===== src/rtl/pin_test_pkg.sv =====
// Shared types and constants for the pin-test harness.
package pin_test_pkg;
    typedef enum logic [2:0] {IDLE, PRIME, RUN, DRAIN, DONE} state_t;

    // Fibonacci taps 16,14,13,11 of a right-shifting register map to bits 0,2,3,5
    localparam logic [15:0] LFSR_TAPS  = 16'h002D;
    localparam logic [15:0] NO_ERR_IDX = 16'hFFFF;
endpackage


===== src/rtl/pin_test_if.sv =====
// Pin-level bundle between the harness and the board-side design under test.
interface pin_test_if #(parameter int ERR_W = 8) ();
    // i_Start is a one-cycle request, taken only in IDLE or DONE; i_Vectors is sampled
    // in that same cycle. The result fields are stable for as long as o_Done is high.
    logic                 i_Start;
    logic [15:0]          i_Vectors;
    logic                 o_Drive1;
    logic                 o_Drive2;
    logic [4:0]           i_Sense;
    logic                 o_Busy;
    logic                 o_Done;
    logic                 o_Pass;
    logic [ERR_W-1:0]     o_ErrCount;
    logic [15:0]          o_FirstErrIdx;
    logic [4:0]           o_FirstErrBits;
    pin_test_pkg::state_t dbg_state;

    modport master (
        input  i_Start, i_Vectors, i_Sense,
        output o_Drive1, o_Drive2, o_Busy, o_Done, o_Pass,
               o_ErrCount, o_FirstErrIdx, o_FirstErrBits, dbg_state
    );

    modport slave (
        output i_Start, i_Vectors, i_Sense,
        input  o_Drive1, o_Drive2, o_Busy, o_Done, o_Pass,
               o_ErrCount, o_FirstErrIdx, o_FirstErrBits, dbg_state
    );
endinterface


===== src/rtl/pin_test_lfsr.sv =====
// 16-bit Fibonacci LFSR with seed reload and advance enables; exposes the two drive bits.
module pin_test_lfsr
    import pin_test_pkg::*;
#(
    parameter logic [15:0] SEED = 16'hACE1
) (
    input  logic       clk,
    input  logic       rst_n,
    input  logic       load,
    input  logic       adv,
    output logic [1:0] pair
);
    logic [15:0] q;

    always_ff @(posedge clk or negedge rst_n) begin
        if (!rst_n) begin
            q <= SEED;
        end else if (load) begin
            q <= SEED;
        end else if (adv) begin
            q <= {^(q & LFSR_TAPS), q[15:1]};
        end
    end

    assign pair = q[1:0];
endmodule


===== src/rtl/pin_test_harness.sv =====
// Drives the pin-test design from an LFSR, compares its returned outputs against a
// delayed model of the expected response, and reports count and first failure.
module pin_test_harness
    import pin_test_pkg::*;
#(
    parameter int          SYNC_STAGES = 1,
    parameter int          ERR_W       = 8,
    parameter logic [15:0] LFSR_SEED   = 16'hACE1
) (
    input logic        i_Clock,
    input logic        i_Reset_n,
    pin_test_if.master bus
);
    localparam int               HD      = SYNC_STAGES + 2;
    localparam int               D2W     = SYNC_STAGES + 1;
    localparam logic [ERR_W-1:0] ERR_MAX = '1;

    state_t           state, state_nx;
    logic             accept;
    logic [1:0]       lfsr_pair;
    logic [1:0]       drive;
    logic [15:0]      remaining;
    logic [15:0]      cmp_idx;
    logic [HD-1:0]    hist_v;
    logic [HD-1:0]    hist_d1;
    logic [D2W-1:0]   hist_d2;
    logic [4:0]       sample;
    logic [4:0]       expect_v;
    logic [4:0]       care;
    logic [4:0]       mask;
    logic             cmp_en;
    logic             pending;
    logic             prev_d1;
    logic             cur_d2;
    logic [ERR_W-1:0] err_cnt;
    logic [15:0]      first_idx;
    logic [4:0]       first_bits;

    pin_test_lfsr #(.SEED(LFSR_SEED)) u_lfsr (
        .clk   (i_Clock),
        .rst_n (i_Reset_n),
        .load  (state == PRIME),
        .adv   (state == RUN),
        .pair  (lfsr_pair)
    );

    // Returned outputs pass through SYNC_STAGES flops; the history below is deepened to match.
    generate
        if (SYNC_STAGES == 0) begin : g_nosync
            assign sample = bus.i_Sense;
        end else begin : g_sync
            logic [4:0] sync_q [SYNC_STAGES];
            always_ff @(posedge i_Clock or negedge i_Reset_n) begin
                if (!i_Reset_n) begin
                    for (int i = 0; i < SYNC_STAGES; i++) sync_q[i] <= '0;
                end else begin
                    sync_q[0] <= bus.i_Sense;
                    for (int i = 1; i < SYNC_STAGES; i++) sync_q[i] <= sync_q[i-1];
                end
            end
            assign sample = sync_q[SYNC_STAGES-1];
        end
    endgenerate

    always_comb begin
        state_nx = state;
        accept   = 1'b0;
        unique case (state)
            IDLE, DONE: begin
                if (bus.i_Start) begin
                    accept   = 1'b1;
                    state_nx = (bus.i_Vectors == 16'd0) ? DONE : PRIME;
                end
            end
            PRIME:   state_nx = RUN;
            RUN:     if (remaining == 16'd1) state_nx = DRAIN;
            DRAIN:   if (!pending) state_nx = DONE;
            default: state_nx = IDLE;
        endcase
    end

    // hist[SYNC_STAGES] is the vector being compared now; the entry after it is its predecessor.
    assign cmp_en   = hist_v[SYNC_STAGES];
    assign pending  = |hist_v[SYNC_STAGES:0];
    assign prev_d1  = hist_d1[SYNC_STAGES+1];
    assign cur_d2   = hist_d2[SYNC_STAGES];
    assign expect_v = {~cur_d2 & ~prev_d1, ~cur_d2, cur_d2, ~prev_d1, prev_d1};
    assign care     = hist_v[SYNC_STAGES+1] ? 5'b11111 : 5'b01100;
    assign mask     = (sample ^ expect_v) & care;

    always_ff @(posedge i_Clock or negedge i_Reset_n) begin
        if (!i_Reset_n) begin
            hist_v  <= '0;
            hist_d1 <= '0;
            hist_d2 <= '0;
        end else if (state == PRIME) begin
            hist_v  <= '0;
            hist_d1 <= '0;
            hist_d2 <= '0;
        end else begin
            hist_v  <= (hist_v << 1) | HD'(state == RUN);
            hist_d1 <= (hist_d1 << 1) | HD'(lfsr_pair[0]);
            hist_d2 <= (hist_d2 << 1) | D2W'(lfsr_pair[1]);
        end
    end

    always_ff @(posedge i_Clock or negedge i_Reset_n) begin
        if (!i_Reset_n) begin
            state      <= IDLE;
            drive      <= '0;
            remaining  <= '0;
            cmp_idx    <= '0;
            err_cnt    <= '0;
            first_idx  <= NO_ERR_IDX;
            first_bits <= '0;
        end else begin
            state <= state_nx;
            if (accept) remaining <= bus.i_Vectors;
            if (accept || state == PRIME) begin
                cmp_idx    <= '0;
                err_cnt    <= '0;
                first_idx  <= NO_ERR_IDX;
                first_bits <= '0;
            end else if (cmp_en) begin
                cmp_idx <= cmp_idx + 16'd1;
                if (mask != 5'd0) begin
                    if (err_cnt != ERR_MAX) err_cnt <= err_cnt + ERR_W'(1);
                    if (err_cnt == '0) begin
                        first_idx  <= cmp_idx;
                        first_bits <= mask;
                    end
                end
            end
            if (state == RUN) begin
                drive     <= lfsr_pair;
                remaining <= remaining - 16'd1;
            end
        end
    end

    assign bus.o_Drive1       = drive[0];
    assign bus.o_Drive2       = drive[1];
    assign bus.o_Busy         = (state == PRIME) || (state == RUN) || (state == DRAIN);
    assign bus.o_Done         = (state == DONE);
    assign bus.o_Pass         = (state == DONE) && (err_cnt == '0);
    assign bus.o_ErrCount     = err_cnt;
    assign bus.o_FirstErrIdx  = first_idx;
    assign bus.o_FirstErrBits = first_bits;
    assign bus.dbg_state      = state;
endmodule


===== src/flat_wrapper.sv =====
// flat-port wrapper written by rule: the top's interface ports become plain ports
module pin_test_harness_flat import pin_test_pkg::*;
#(
    parameter int          SYNC_STAGES = 1,
    parameter int          ERR_W       = 8,
    parameter logic [15:0] LFSR_SEED   = 16'hACE1
)
  (i_Clock, i_Reset_n, bus_i_Start, bus_i_Vectors, bus_i_Sense, bus_o_Drive1, bus_o_Drive2, bus_o_Busy, bus_o_Done, bus_o_Pass, bus_o_ErrCount, bus_o_FirstErrIdx, bus_o_FirstErrBits, bus_dbg_state);
  pin_test_if #(.ERR_W(ERR_W)) bus_i ();
  input logic i_Clock;
  input logic i_Reset_n;
  input wire logic [$bits(bus_i.i_Start)-1:0] bus_i_Start;
  input wire logic [$bits(bus_i.i_Vectors)-1:0] bus_i_Vectors;
  input wire logic [$bits(bus_i.i_Sense)-1:0] bus_i_Sense;
  output wire logic [$bits(bus_i.o_Drive1)-1:0] bus_o_Drive1;
  output wire logic [$bits(bus_i.o_Drive2)-1:0] bus_o_Drive2;
  output wire logic [$bits(bus_i.o_Busy)-1:0] bus_o_Busy;
  output wire logic [$bits(bus_i.o_Done)-1:0] bus_o_Done;
  output wire logic [$bits(bus_i.o_Pass)-1:0] bus_o_Pass;
  output wire logic [$bits(bus_i.o_ErrCount)-1:0] bus_o_ErrCount;
  output wire logic [$bits(bus_i.o_FirstErrIdx)-1:0] bus_o_FirstErrIdx;
  output wire logic [$bits(bus_i.o_FirstErrBits)-1:0] bus_o_FirstErrBits;
  output wire logic [$bits(bus_i.dbg_state)-1:0] bus_dbg_state;
  assign bus_i.i_Start = bus_i_Start;
  assign bus_i.i_Vectors = bus_i_Vectors;
  assign bus_i.i_Sense = bus_i_Sense;
  assign bus_o_Drive1 = bus_i.o_Drive1;
  assign bus_o_Drive2 = bus_i.o_Drive2;
  assign bus_o_Busy = bus_i.o_Busy;
  assign bus_o_Done = bus_i.o_Done;
  assign bus_o_Pass = bus_i.o_Pass;
  assign bus_o_ErrCount = bus_i.o_ErrCount;
  assign bus_o_FirstErrIdx = bus_i.o_FirstErrIdx;
  assign bus_o_FirstErrBits = bus_i.o_FirstErrBits;
  assign bus_dbg_state = bus_i.dbg_state;
  pin_test_harness #(.SYNC_STAGES(SYNC_STAGES), .ERR_W(ERR_W), .LFSR_SEED(LFSR_SEED)) u_core (.i_Clock(i_Clock), .i_Reset_n(i_Reset_n), .bus(bus_i));
endmodule

===== config.mk =====
export PLATFORM = ihp-sg13g2
export DESIGN_NAME = pin_test_harness_flat
export DESIGN_NICKNAME = d
export VERILOG_FILES = /design/src/rtl/pin_test_pkg.sv /design/src/rtl/pin_test_if.sv /design/src/rtl/pin_test_lfsr.sv /design/src/rtl/pin_test_harness.sv /design/src/flat_wrapper.sv
export SDC_FILE = /design/constraint.sdc
export NUM_CORES = 1
export LEC_CHECK = 0
export BUFFER_PORTS_ARGS = -buffer_cell sg13g2_buf_2
export CORE_MARGIN = 25
export CORE_UTILIZATION = 30
export CTS_CLUSTER_DIAMETER = 60
export CTS_CLUSTER_SIZE = 7
export DETAILED_ROUTE_END_ITERATION = 12
export PLACE_DENSITY = 0.51
export SLEW_MARGIN = 20
export SYNTH_ARGS = -nofsm -noshare
export SYNTH_HDL_FRONTEND = slang
export SYNTH_SLANG_ARGS = --single-unit

===== constraint.sdc =====
create_clock -name i_Clock -period 1.6 [get_ports i_Clock]
set_input_delay 0.08 -clock i_Clock [delete_from_list [all_inputs] [get_ports i_Clock]]
set_output_delay 0.08 -clock i_Clock [all_outputs]
set_load 0.01 [all_outputs]

==> results_dict.tcl, run 1 <==
set metrics [dict create \
    rsz0062_at_grt "false" \
    status "complete, but fails checks" \
    synth_comb_area_leader "simple AND/OR/NAND/NOR gates" \
    p_leak_nw 1110 \
    post-route-util 0.374 \
    dieArea_um2 46700 \
    switching_share 0.257 \
    cts.clk_slew.worst_paths_ps 30 \
    clockBufferDepth 2 \
    tightest_slew_ps 366 \
    hpwlAfterDp_mm 12.6 \
    finalCriticalPeriod_ps 1400 \
    cts_tree "built" \
    avgSynthCellArea_um2 17.2 \
    drtIter0Drc 103 \
    fp.dieW_um 216 \
    peakVddDrop_v 0.0107 \
    wirelength_mm 16.4 \
    gp_congestion 0.528 \
    post_synth_num_cell_types 32 \
    placed_cell_area_um2 9010 \
    drv_fanout 1 \
    syn-cell-area_um2 8270 \
    reg2reg_to "u_core.remaining[8]$_DFFE_PN0P_" \
    seq_area_frac_synth 0.563 \
    area_delta_synth_final_pct 21.2 \
    ant_nets 0 \
    cp_max_fo 5 \
    drcViolationCount 0 \
    setup_violations 0 \
    port_buffers 60 \
    synth-seq-cells 95 \
    wl_per_cell_um 27.1 \
    finalNetCount 628 \
    yosys.area_share.simple 0.201 \
    power_switching_mw 2.35 \
    crit_arrival_ps 1570 \
    final_common_cell "dfrbpq_1" \
    critPathKind "reg -> reg" \
    die_h_um 216 \
    cp-startpoint "u_core.remaining[1]$_DFFE_PN0P_" \
    critical-path-top-delay-family "simple AND/OR/NAND/NOR gates" \
    fp-row-count 43 \
    slowest_delay_ps 350 \
    dp_slack_ps 229 \
    slew_violations 0 \
    grt_pass1_wl_mm 25.9 \
    synth_cells 482 \
    first_global_vias 3964 \
    final_area_um2 10000 \
    clock_skew_ps 5.62 \
    overflow 0 \
    min-delay-path-class "in -> reg" \
    drt_first_pass_iters 4 \
    final.period_utilization 0.875 \
    worst-path-stages 5 \
    insertion_delay_ps 300 \
    start_util 0.308 \
    antenna_found_initial 0 \
    avgViaCountPerCell 6.24 \
    rr_startpoint "u_core.remaining[1]$_DFFE_PN0P_" \
    setup_tns_ps 0 \
    synth_compound_area_frac 0.119 \
    reg2reg_depth 5 \
    synth_ff_type "dfrbpq_1" \
    slew_headroom 0.854 \
    required_ps 1770 \
    post_cts.resized_instances 0 \
    cpMaxStageDelayCell "nand4_1" \
    core_um2 26800 \
    syn-num-nets 506 \
    p_per_area_nw_per_um2 912 \
    track_usage 0.0472 \
    critPathBufInv 0 \
    p_int_mw 6.80 \
    violations "fanout limit" \
    maxCapViolCount 0 \
    cts_root_buffer "buf_8" \
    taps 0 \
    setup.worst_path.start_class "flip-flop" \
    layout_common_cells "dfrbpq_1 (95), buf_2 (62), buf_1 (53), inv_1 (47), o21ai_1 (43)" \
    finalWorstSetupSlack_ps 199 \
    vias 3763 \
    p_total_mw 9.15 \
    cp-endpoint "u_core.remaining[8]$_DFFE_PN0P_" \
    io_pins 61 \
    ys_warn_count 1 \
    cts_sinks 95 \
    htreeDepth 4 \
    synthXorXnorAreaFrac 0.0421 \
    drive_above_1_share 0.144 \
    worstPathCellList "nor4_1 -> nand4_1 -> nor2_1 -> mux2_1 -> a21oi_1" \
    grt_max_degree 17 \
    pwr-share-clk 0.241 \
    hold_violations 0 \
    p_seq_frac 0.516 \
    synthMuxAreaShare 0.0132 \
    fmax_mhz 714 \
    diodes 0 \
    crit_path_end_kind "flip-flop" \
    rrSetupSlack_ps 200 \
    cts_buffers 17 \
    p_comb_frac 0.243 \
]
worst reg2reg max path, stage by stage, from the launching register on:
cell and delay [ps]:
dfrbpq_1 210, nor4_1 270, nand4_1 360, nor2_1 180, mux2_1 200, a21oi_1 70
power groups by stage:
stage	Combinational, mW	Sequential (mW)	Clock [mW]
2_1_floorplan	1.49	4.64	0
3_3_place_gp	2.18	4.74	0
3_5_place_dp	2.22	4.76	0
4_1_cts	2.26	4.72	2.25
5_1_grt	2.51	4.79	2.33
6_report	2.22	4.72	2.20
state kept, by name, summed over array words and instances (netlist names), 3 cells and up:
register                   count
u_core.hist_d1                 3
u_core.remaining              16
u_core.bus.o_FirstErrIdx      16
u_core.g_sync.sync_q           5
u_core.bus.o_FirstErrBits      5
u_core.bus.o_ErrCount          8
u_core.hist_v                  3
u_core.u_lfsr.q               16
u_core.bus.dbg_state           3
u_core.cmp_idx                16
what timing repair did:
action | in CTS | in global routing
hold buffers | 16 | 0
setup buffers | 0 | 0
hold endpoints to repair | 16 | 0
layer usage:
metal | vias up | track usage | wire, µm
Metal3 | 41 | 0.0821 | 7790
Metal1 | 1965 | - | -
Metal2 | 1754 | 0.109 | 8380
Metal5 | - | 0 | 6
Metal4 | 3 | 0 | 179
synthesized netlist by cell type, types with 8 or more instances:
| cell type | instances | area share |
|---|---|---|
| nor2b_1 | 13 | 0.014 |
| a21oi_1 | 35 | 0.038 |
| nor3_1 | 13 | 0.014 |
| and2_1 | 13 | 0.014 |
| o21ai_1 | 43 | 0.047 |
| xnor2_1 | 14 | 0.025 |
| buf_2 | 11 | 0.012 |
| nand3b_1 | 13 | 0.020 |
| nand3_1 | 20 | 0.022 |
| nor4_1 | 8 | 0.011 |
| a22oi_1 | 16 | 0.021 |
| buf_1 | 18 | 0.016 |
| dfrbpq_1 | 95 | 0.56 |
| nor2_1 | 39 | 0.034 |
| inv_1 | 46 | 0.030 |
| nand4_1 | 11 | 0.014 |
| xor2_1 | 10 | 0.018 |
| nand2_1 | 29 | 0.025 |
cell families after synthesis:
logic type	Yosys count
AOI/OAI and AO/OA	101
xor gates and xnor gates	24
buffers and inverters	77
DFF	95
muxes	6
and+or+nand+nor	179
worst min-delay path by stage:
stage / start / end / slack, ps / cells after the start
after floorplan: bus_i_Sense[0] / u_core.g_sync.sync_q[0]$_DFF_PN0_ / 110 / 0
after detailed placement: bus_i_Sense[3] / u_core.g_sync.sync_q[3]$_DFF_PN0_ / 170 / 1
after CTS: bus_i_Vectors[14] / u_core.remaining[14]$_DFFE_PN0P_ / 2 / 3
after global routing: bus_i_Vectors[12] / u_core.remaining[12]$_DFFE_PN0P_ / 3 / 3
final: bus_i_Vectors[12] / u_core.remaining[12]$_DFFE_PN0P_ / 20 / 3
after global placement: bus_i_Sense[2] / u_core.g_sync.sync_q[2]$_DFF_PN0_ / 170 / 1
final cells by class:
| type | instances | area, µm² |
|---|---|---|
| repair buffers | 134 | 1270 |
| fillers | 1700 | 16800 |
| clock inverters | 1 | 5.44 |
| flip-flops and latches | 95 | 4650 |
| multi-input cells | 310 | 3100 |
| inverters | 46 | 250 |
| clock buffers | 17 | 749 |
per-stage QoR:
stage	hold slack [ps]	cells
floorplan	112	482
global placement	174	569
detailed placement	175	569
CTS	1.76	603
global route	2.81	603
finish	15.7	603
Power figures use the tool's default switching activity.
==> inputs of run 2 (changes only) <==
--- a/config.mk
+++ b/config.mk
@@ -6,6 +6,8 @@
 export NUM_CORES = 1
 export LEC_CHECK = 0
 export BUFFER_PORTS_ARGS = -buffer_cell sg13g2_buf_2
+export CAP_MARGIN = 10
+export CORE_ASPECT_RATIO = 1.75
 export CORE_MARGIN = 25
 export CORE_UTILIZATION = 30
 export CTS_CLUSTER_DIAMETER = 60
@@ -15,4 +17,5 @@
 export SLEW_MARGIN = 20
 export SYNTH_ARGS = -nofsm -noshare
 export SYNTH_HDL_FRONTEND = slang
+export SYNTH_HIERARCHICAL = 1
 export SYNTH_SLANG_ARGS = --single-unit
==> run 2 against run 1 <==
Compared with the run above: the flow still finishes with violations (fanout limit); critical path type unchanged; combinational power decreased by 6%; critical path depth increased by 1; critical endpoint is now u_core/bus.o_FirstErrIdx[0]$_DFFE_PN1P_; global-route usage increased by 0.18 points; via count increased by 1.7%; synthesized area increased by 3.9%; die area increased by 4.4%; highest routed layer is now Metal4; final area increased by 2.5%; first-iteration DRC count increased by 99%; clock-buffer cell count unchanged; sequential share of layout area decreased by 1.1 points.
==> results_dict.tcl, run 2 <==
set metrics [dict create \
    taps 0 \
    start_util 0.308 \
    ant_nets 0 \
    p_comb_frac 0.237 \
    layout_common_cells "dfrbpq_1 (95), buf_2 (64), buf_1 (53), a21oi_1 (50), o21ai_1 (49)" \
    fill_cells 1791 \
    gp_congestion 0.511 \
    dp_cells 589 \
    area_delta_synth_final_pct 19.6 \
    clockBufferDepth 2 \
    post-route-util 0.368 \
    final.period_utilization 0.839 \
    post_synth_num_cell_types 32 \
    peakVddDrop_v 0.0102 \
    diodes 0 \
    crit_path_end_kind "flip-flop" \
    ys_warn_count 5 \
    clock_skew_ps 5.29 \
    fmax_mhz 745 \
    required_ps 1770 \
    synthTopCellsByCount "dfrbpq_1 (95), a21oi_1 (50), o21ai_1 (49)" \
    power_switching_mw 2.30 \
    fp.dieW_um 178 \
    cts_sinks 95 \
    setup.worst_path.start_class "flip-flop" \
    grt_pass1_wl_mm 27.0 \
    drt_first_pass_iters 4 \
    slew_headroom 0.881 \
    port_buffers 60 \
    finalNetCount 650 \
    cp_max_fo 8 \
    synth-seq-cells 95 \
    placed_cell_area_um2 9230 \
    wl_per_cell_um 27.4 \
    slew_violations 0 \
    syn-cell-area_um2 8590 \
    cts_root_buffer "buf_8" \
    setup_tns_ps 0 \
    synth.area.top_cells "dfrbpq_1 (54%), a21oi_1 (5.3%), o21ai_1 (5.2%)" \
    critPathKind "reg -> reg" \
    maxCapViolCount 0 \
    rsz0062_at_grt "false" \
    htreeDepth 4 \
    min-delay-path-class "in -> reg" \
    tightest_slew_ps 299 \
    grt_max_degree 17 \
    cts_buffers 17 \
    dieArea_um2 48700 \
    rr_startpoint "u_core/hist_d2[1]$_DFF_PN0_" \
    fp-row-count 58 \
    setup_violations 0 \
    post_cts.resized_instances 0 \
    synth_ff_type "dfrbpq_1" \
    finalCriticalPeriod_ps 1340 \
    violations "fanout limit" \
    vias 3828 \
    cts.clk_slew.worst_paths_ps 30 \
    drive_above_1_share 0.152 \
    final_common_cell "dfrbpq_1" \
    first_global_vias 4028 \
    drv_fanout 1 \
    p_int_mw 6.54 \
    avgViaCountPerCell 6.12 \
    crit_arrival_ps 1510 \
    drtIter0Drc 205 \
    synth_top_area_share 0.542 \
    p_leak_nw 1150 \
    yosys.area.top_type "dfrbpq_1" \
    fin_hold_ws_ps 25.0 \
    switching_share 0.260 \
    min_from "bus_i_Vectors[11]" \
    synth_cells 500 \
    final_area_um2 10300 \
    insertion_delay_ps 290 \
    hpwlAfterDp_mm 13.4 \
    yosysMostFrequentCell "dfrbpq_1" \
    seq_area_frac_synth 0.542 \
    track_usage 0.0491 \
    core_um2 27900 \
    overflow 0 \
    avgSynthCellArea_um2 17.2 \
    syn-num-nets 524 \
    p_seq_frac 0.515 \
    cp-startpoint "u_core/hist_d2[1]$_DFF_PN0_" \
    p_per_area_nw_per_um2 861 \
    hold_violations 0 \
    antenna_found_initial 0 \
    drcViolationCount 0 \
    wirelength_mm 17.1 \
    status "complete, but fails checks" \
    cts_tree "built" \
    io_pins 61 \
    die_h_um 274 \
    layout.cells.non_filler 625 \
    pwr-share-clk 0.249 \
]
==> run 2: cell count changes in the layout (fill, tap and decap cells not counted), moves of 4 or more <==
cell	change
inv_1	-12
nand3b_1	+6
o21ai_1	+6
and4_1	+5
a22oi_1	-11
nand2b_1	+6
xnor2_1	-4
nand2_1	+15
a21oi_1	+15
xor2_1	+4
and3_1	-4
nor2_1	-4
==> run 2: worst max-delay path, cell delays in order, from the launching register on <==
cell and delay [ps]:
dfrbpq_1 240, xor2_1 140, a221oi_1 130, nor3_2 270, buf_1 230, o21ai_1 110, a21oi_1 90
==> run 2: final cells by class <==
type | count | area [µm²] | share of cell area
clock buffers | 17 | 749 | 0.0729
multi-input cells | 341 | 3410 | 0.332
inverters | 36 | 200 | 0.0194
clock inverters | 1 | 5.44 | 0.000530
flip-flops and latches | 95 | 4650 | 0.453
repair buffers | 135 | 1260 | 0.123
==> run 2: path summary, 6_finish.rpt <==
path	endpoint	slack, ps	depth (start not counted)
setup / recovery	u_core/bus.o_FirstErrIdx[0]$_DFFE_PN1P_	260	6
hold / removal	u_core/remaining[11]$_DFFE_PN0P_	30	3
setup reg to reg	u_core/bus.o_FirstErrIdx[0]$_DFFE_PN1P_	260	6
hold reg to reg	u_core/hist_d1[2]$_DFF_PN0_	260	1
max in group asynchronous	u_core/bus.o_ErrCount[5]$_DFFE_PN0P_	1000	3
min in group asynchronous	u_core/cmp_idx[7]$_DFFE_PN0P_	40	1
==> run 2: layer usage <==
metal | share of wire | wire [µm] | GRT usage
Metal5 | 0 | 0 | 0
Metal4 | 0.024 | 406 | 0
Metal3 | 0.41 | 7060 | 0.0722
Metal2 | 0.56 | 9640 | 0.130
==> run 2: cell families after synthesis <==
| group | after synthesis | synth area share |
|---|---|---|
| compound gates | 108 | 0.118 |
| xor+xnor | 24 | 0.0406 |
| buf+inv | 64 | 0.0615 |
| flops | 95 | 0.542 |
| mux | 5 | 0.0106 |
| simple gates | 204 | 0.228 |
==> run 2: power groups by stage <==
stage / clock network (mW) / logic, mW / registers, mW
finish: 2.20 / 2.09 / 4.55
global route: 2.34 / 2.38 / 4.62
CTS: 2.25 / 2.13 / 4.56
detailed placement: 0 / 2.09 / 4.59
global placement: 0 / 2.08 / 4.57
floorplan: 0 / 1.48 / 4.50
==> run 2: repair_timing <==
| item | in CTS | in global routing |
|---|---|---|
| hold buffers | 18 | 0 |
| endpoints found under the hold margin | 18 | 0 |
| setup buffers | 0 | 0 |
==> run 2: per-stage QoR <==
| step | power (mW) | setup WS [ps] |
|---|---|---|
| after floorplan | 5.99 | 502 |
| after global placement | 6.64 | 295 |
| after detailed placement | 6.68 | 259 |
| after CTS | 8.94 | 252 |
| after global routing | 9.35 | 121 |
| final | 8.85 | 258 |
==> inputs of run 3 (changes only) <==
--- a/config.mk
+++ b/config.mk
@@ -5,6 +5,7 @@
 export SDC_FILE = /design/constraint.sdc
 export NUM_CORES = 1
 export LEC_CHECK = 0
+export ABC_AREA = 1
 export BUFFER_PORTS_ARGS = -buffer_cell sg13g2_buf_2
 export CAP_MARGIN = 10
 export CORE_ASPECT_RATIO = 1.75
@@ -13,7 +14,7 @@
 export CTS_CLUSTER_DIAMETER = 60
 export CTS_CLUSTER_SIZE = 7
 export DETAILED_ROUTE_END_ITERATION = 12
-export PLACE_DENSITY = 0.51
+export PLACE_DENSITY = 0.53
 export SLEW_MARGIN = 20
 export SYNTH_ARGS = -nofsm -noshare
 export SYNTH_HDL_FRONTEND = slang
==> constraint.sdc (replaced) <==
create_clock -name i_Clock -period 1.1 [get_ports i_Clock]
set_input_delay 0.055 -clock i_Clock [delete_from_list [all_inputs] [get_ports i_Clock]]
set_output_delay 0.055 -clock i_Clock [all_outputs]
set_load 0.01 [all_outputs]
==> run 3 against run 2 <==
Compared with the run above: the run ends with fanout limit, setup timing unresolved; global-route usage about the same; highest routed layer unchanged; die area down 5.6%; via count up 3.3%; critical path depth up 5; cell count up 19%; non-clock buffer count up 95; clock skew up 5.6 ps; synthesized cell count down 1.2%; final area up 9.8%; wire length down 2.1%; clock power up 54%; worst setup slack worse by 450 ps.
==> results_dict.tcl, run 3 <==
set metrics [dict create \
    avgViaCountPerCell 5.32 \
    avgSynthCellArea_um2 16.1 \
    violations "fanout limit, setup timing" \
    wirelength_mm 16.8 \
    yosys.area.top_type "dfrbpq_1" \
    vias 3956 \
    maxCapViolCount 0 \
    start_util 0.307 \
    htreeDepth 4 \
    cpMostUsedCell "nor3_2" \
    cp-startpoint "u_core/cmp_idx[0]$_DFFE_PN0P_" \
    fin_hold_ws_ps 14.8 \
    slew_violations 0 \
    cts.clk_slew.worst_paths_ps 30 \
    wl_per_cell_um 22.6 \
    dieArea_um2 46000 \
    final_common_cell "buf_1" \
    required_ps 1260 \
    drcViolationCount 0 \
    final.period_utilization 1.17 \
    hold_violations 0 \
    finalCriticalPeriod_ps 1290 \
    seq_area_frac_synth 0.584 \
    post-route-util 0.436 \
    finalNetCount 754 \
    min_from "bus_i_Vectors[6]" \
    yosysMostFrequentCell "dfrbpq_1" \
    first_global_vias 4015 \
    post_synth_num_cell_types 27 \
    peakVddDrop_v 0.0207 \
    antenna_found_initial 0 \
    setup.worst_path.start_class "flip-flop" \
    gp_congestion 0.508 \
    slew_headroom 0.912 \
    fill_cells 1585 \
    worstPathCellList "nand2_2 -> nor3_2 -> nand3_1 -> nor3_2 -> nand3_1 -> buf_4 -> nor3_2 -> buf_1 -> buf_2 -> a21oi_2 -> nor3_2" \
    cp_max_fo 3 \
    taps 0 \
    io_pins 61 \
    p_per_area_nw_per_um2 1250 \
    synth_cells 494 \
    core_um2 25900 \
    track_usage 0.0492 \
    slowest_delay_ps 190 \
    synthTopCellsByCount "dfrbpq_1 (95), inv_1 (75), nand2_1 (69)" \
    cpMaxStageDelayCell "dfrbpq_2" \
    rsz0062_at_grt "true" \
    grt_pass1_wl_mm 26.1 \
    tightest_slew_ps 222 \
    synth-seq-cells 95 \
    synth_top_area_share 0.584 \
    diodes 0 \
    multiInputGateArea_um2 3020 \
    cts_tree "built" \
    layout_common_cells "buf_1 (125), dfrbpq_1 (84), buf_2 (82), inv_1 (63), o21ai_1 (62)" \
    hpwlAfterDp_mm 12.8 \
    fp-row-count 56 \
    wl_metal2_mm 10.0 \
    cts_sinks 95 \
    metal3WireLength_mm 6.57 \
    clockBufferDepth 2 \
    setup_violations 42 \
    drtIter0Drc 144 \
    highest_layer "Metal4" \
    area_delta_synth_final_pct 41.7 \
    cts_buffers 17 \
    insertion_delay_ps 300 \
    wl_metal4_um 145 \
    ys_warn_count 5 \
    grt_max_degree 17 \
    drt_first_pass_iters 4 \
    die_h_um 266 \
    crit_path_end_kind "flip-flop" \
    finalWorstSetupSlack_ps -191 \
    fp.dieW_um 173 \
    overflow 0 \
    status "complete, but fails checks" \
    min-delay-path-class "in -> reg" \
    syn-cell-area_um2 7970 \
    crit_arrival_ps 1460 \
    p_leak_nw 987 \
    reg2reg_depth 11 \
    fmax_mhz 774 \
    clock_skew_ps 10.9 \
    synth_ff_type "dfrbpq_1" \
    seqCellArea_um2 4670 \
    drv_fanout 1 \
    min_path_cells 3 \
    synth.area.top_cells "dfrbpq_1 (58%), o21ai_1 (7.1%), nand2_1 (6.3%)" \
    cts_root_buffer "buf_8" \
    port_buffers 60 \
    syn-num-nets 518 \
    drive_above_1_share 0.318 \
    critPathKind "reg -> reg" \
    rr_startpoint "u_core/cmp_idx[0]$_DFFE_PN0P_" \
    ant_nets 0 \
]
## run 3: final timing paths
path	to	slack (ps)
setup / recovery	u_core/cmp_idx[12]$_DFFE_PN0P_	-190
hold / removal	u_core/remaining[6]$_DFFE_PN0P_	10
setup reg to reg	u_core/cmp_idx[12]$_DFFE_PN0P_	-190
hold reg to reg	u_core/hist_d2[1]$_DFF_PN0_	260
max in group asynchronous	u_core/u_lfsr/q[7]$_DFFE_PN1P_	290
min in group asynchronous	u_core/bus.o_FirstErrBits[2]$_DFFE_PN0P_	380
## run 3: metal layers
metal	GRT usage	vias up
Metal1	-	2164
Metal2	0.136	1755
Metal3	0.0694	37
Metal4	0	0
Metal5	0	-
## run 3: repair_timing
| action | CTS | global route |
|---|---|---|
| endpoints found under the setup margin | 42 | 72 |
| pin swaps | 9 | 30 |
| setup buffers | 14 | 20 |
| hold buffers | 15 | 0 |
| hold endpoints to repair | 16 | 0 |
| gates resized for setup | 16 | 87 |
## run 3: cell type report
class,count,share of cell area
multi-input cells,306,0.267
repair buffers,230,0.200
flip-flops and latches,95,0.414
clock buffers,31,0.0754
inverters,80,0.0425
clock inverters,1,0.000482
## run 3: power by group
part / switching (mW) / internal (mW) / total [mW]
combinational: 2.22 / 1.95 / 4.17
sequential: 0.386 / 6.15 / 6.54
clock: 1.07 / 2.32 / 3.39
## run 3: worst max-delay path, delay by kind of cell (launching register included)
family,cells,cell delay (ps)
AOI/OAI and AO/OA,1,60
buffers and inverters,3,290
DFF,1,190
and+or+nand+nor,7,630
## run 3: metrics by stage
stage	area (µm²)	setup WS [ps]	cells	TNS, ps	total power, mW
after global routing	11300	-351	743	-9840	14.9
after detailed placement	9560	-158	667	-4840	10.1
after floorplan	8040	-112	494	-384	8.38
after CTS	10800	-172	728	-4530	13.7
final	11300	-191	743	-4870	14.1
after global placement	9560	-112	667	-3270	10.1
## run 3: kinds of logic (layout without fill, tap and decap cells)
kind of cell / count (synthesis) / in the layout / synth area share
compound gates: 93 / 93 / 0.110
xor+xnor: 8 / 8 / 0.0146
buf+inv: 93 / 342 / 0.0693
flops: 95 / 95 / 0.584
simple gates: 205 / 205 / 0.222
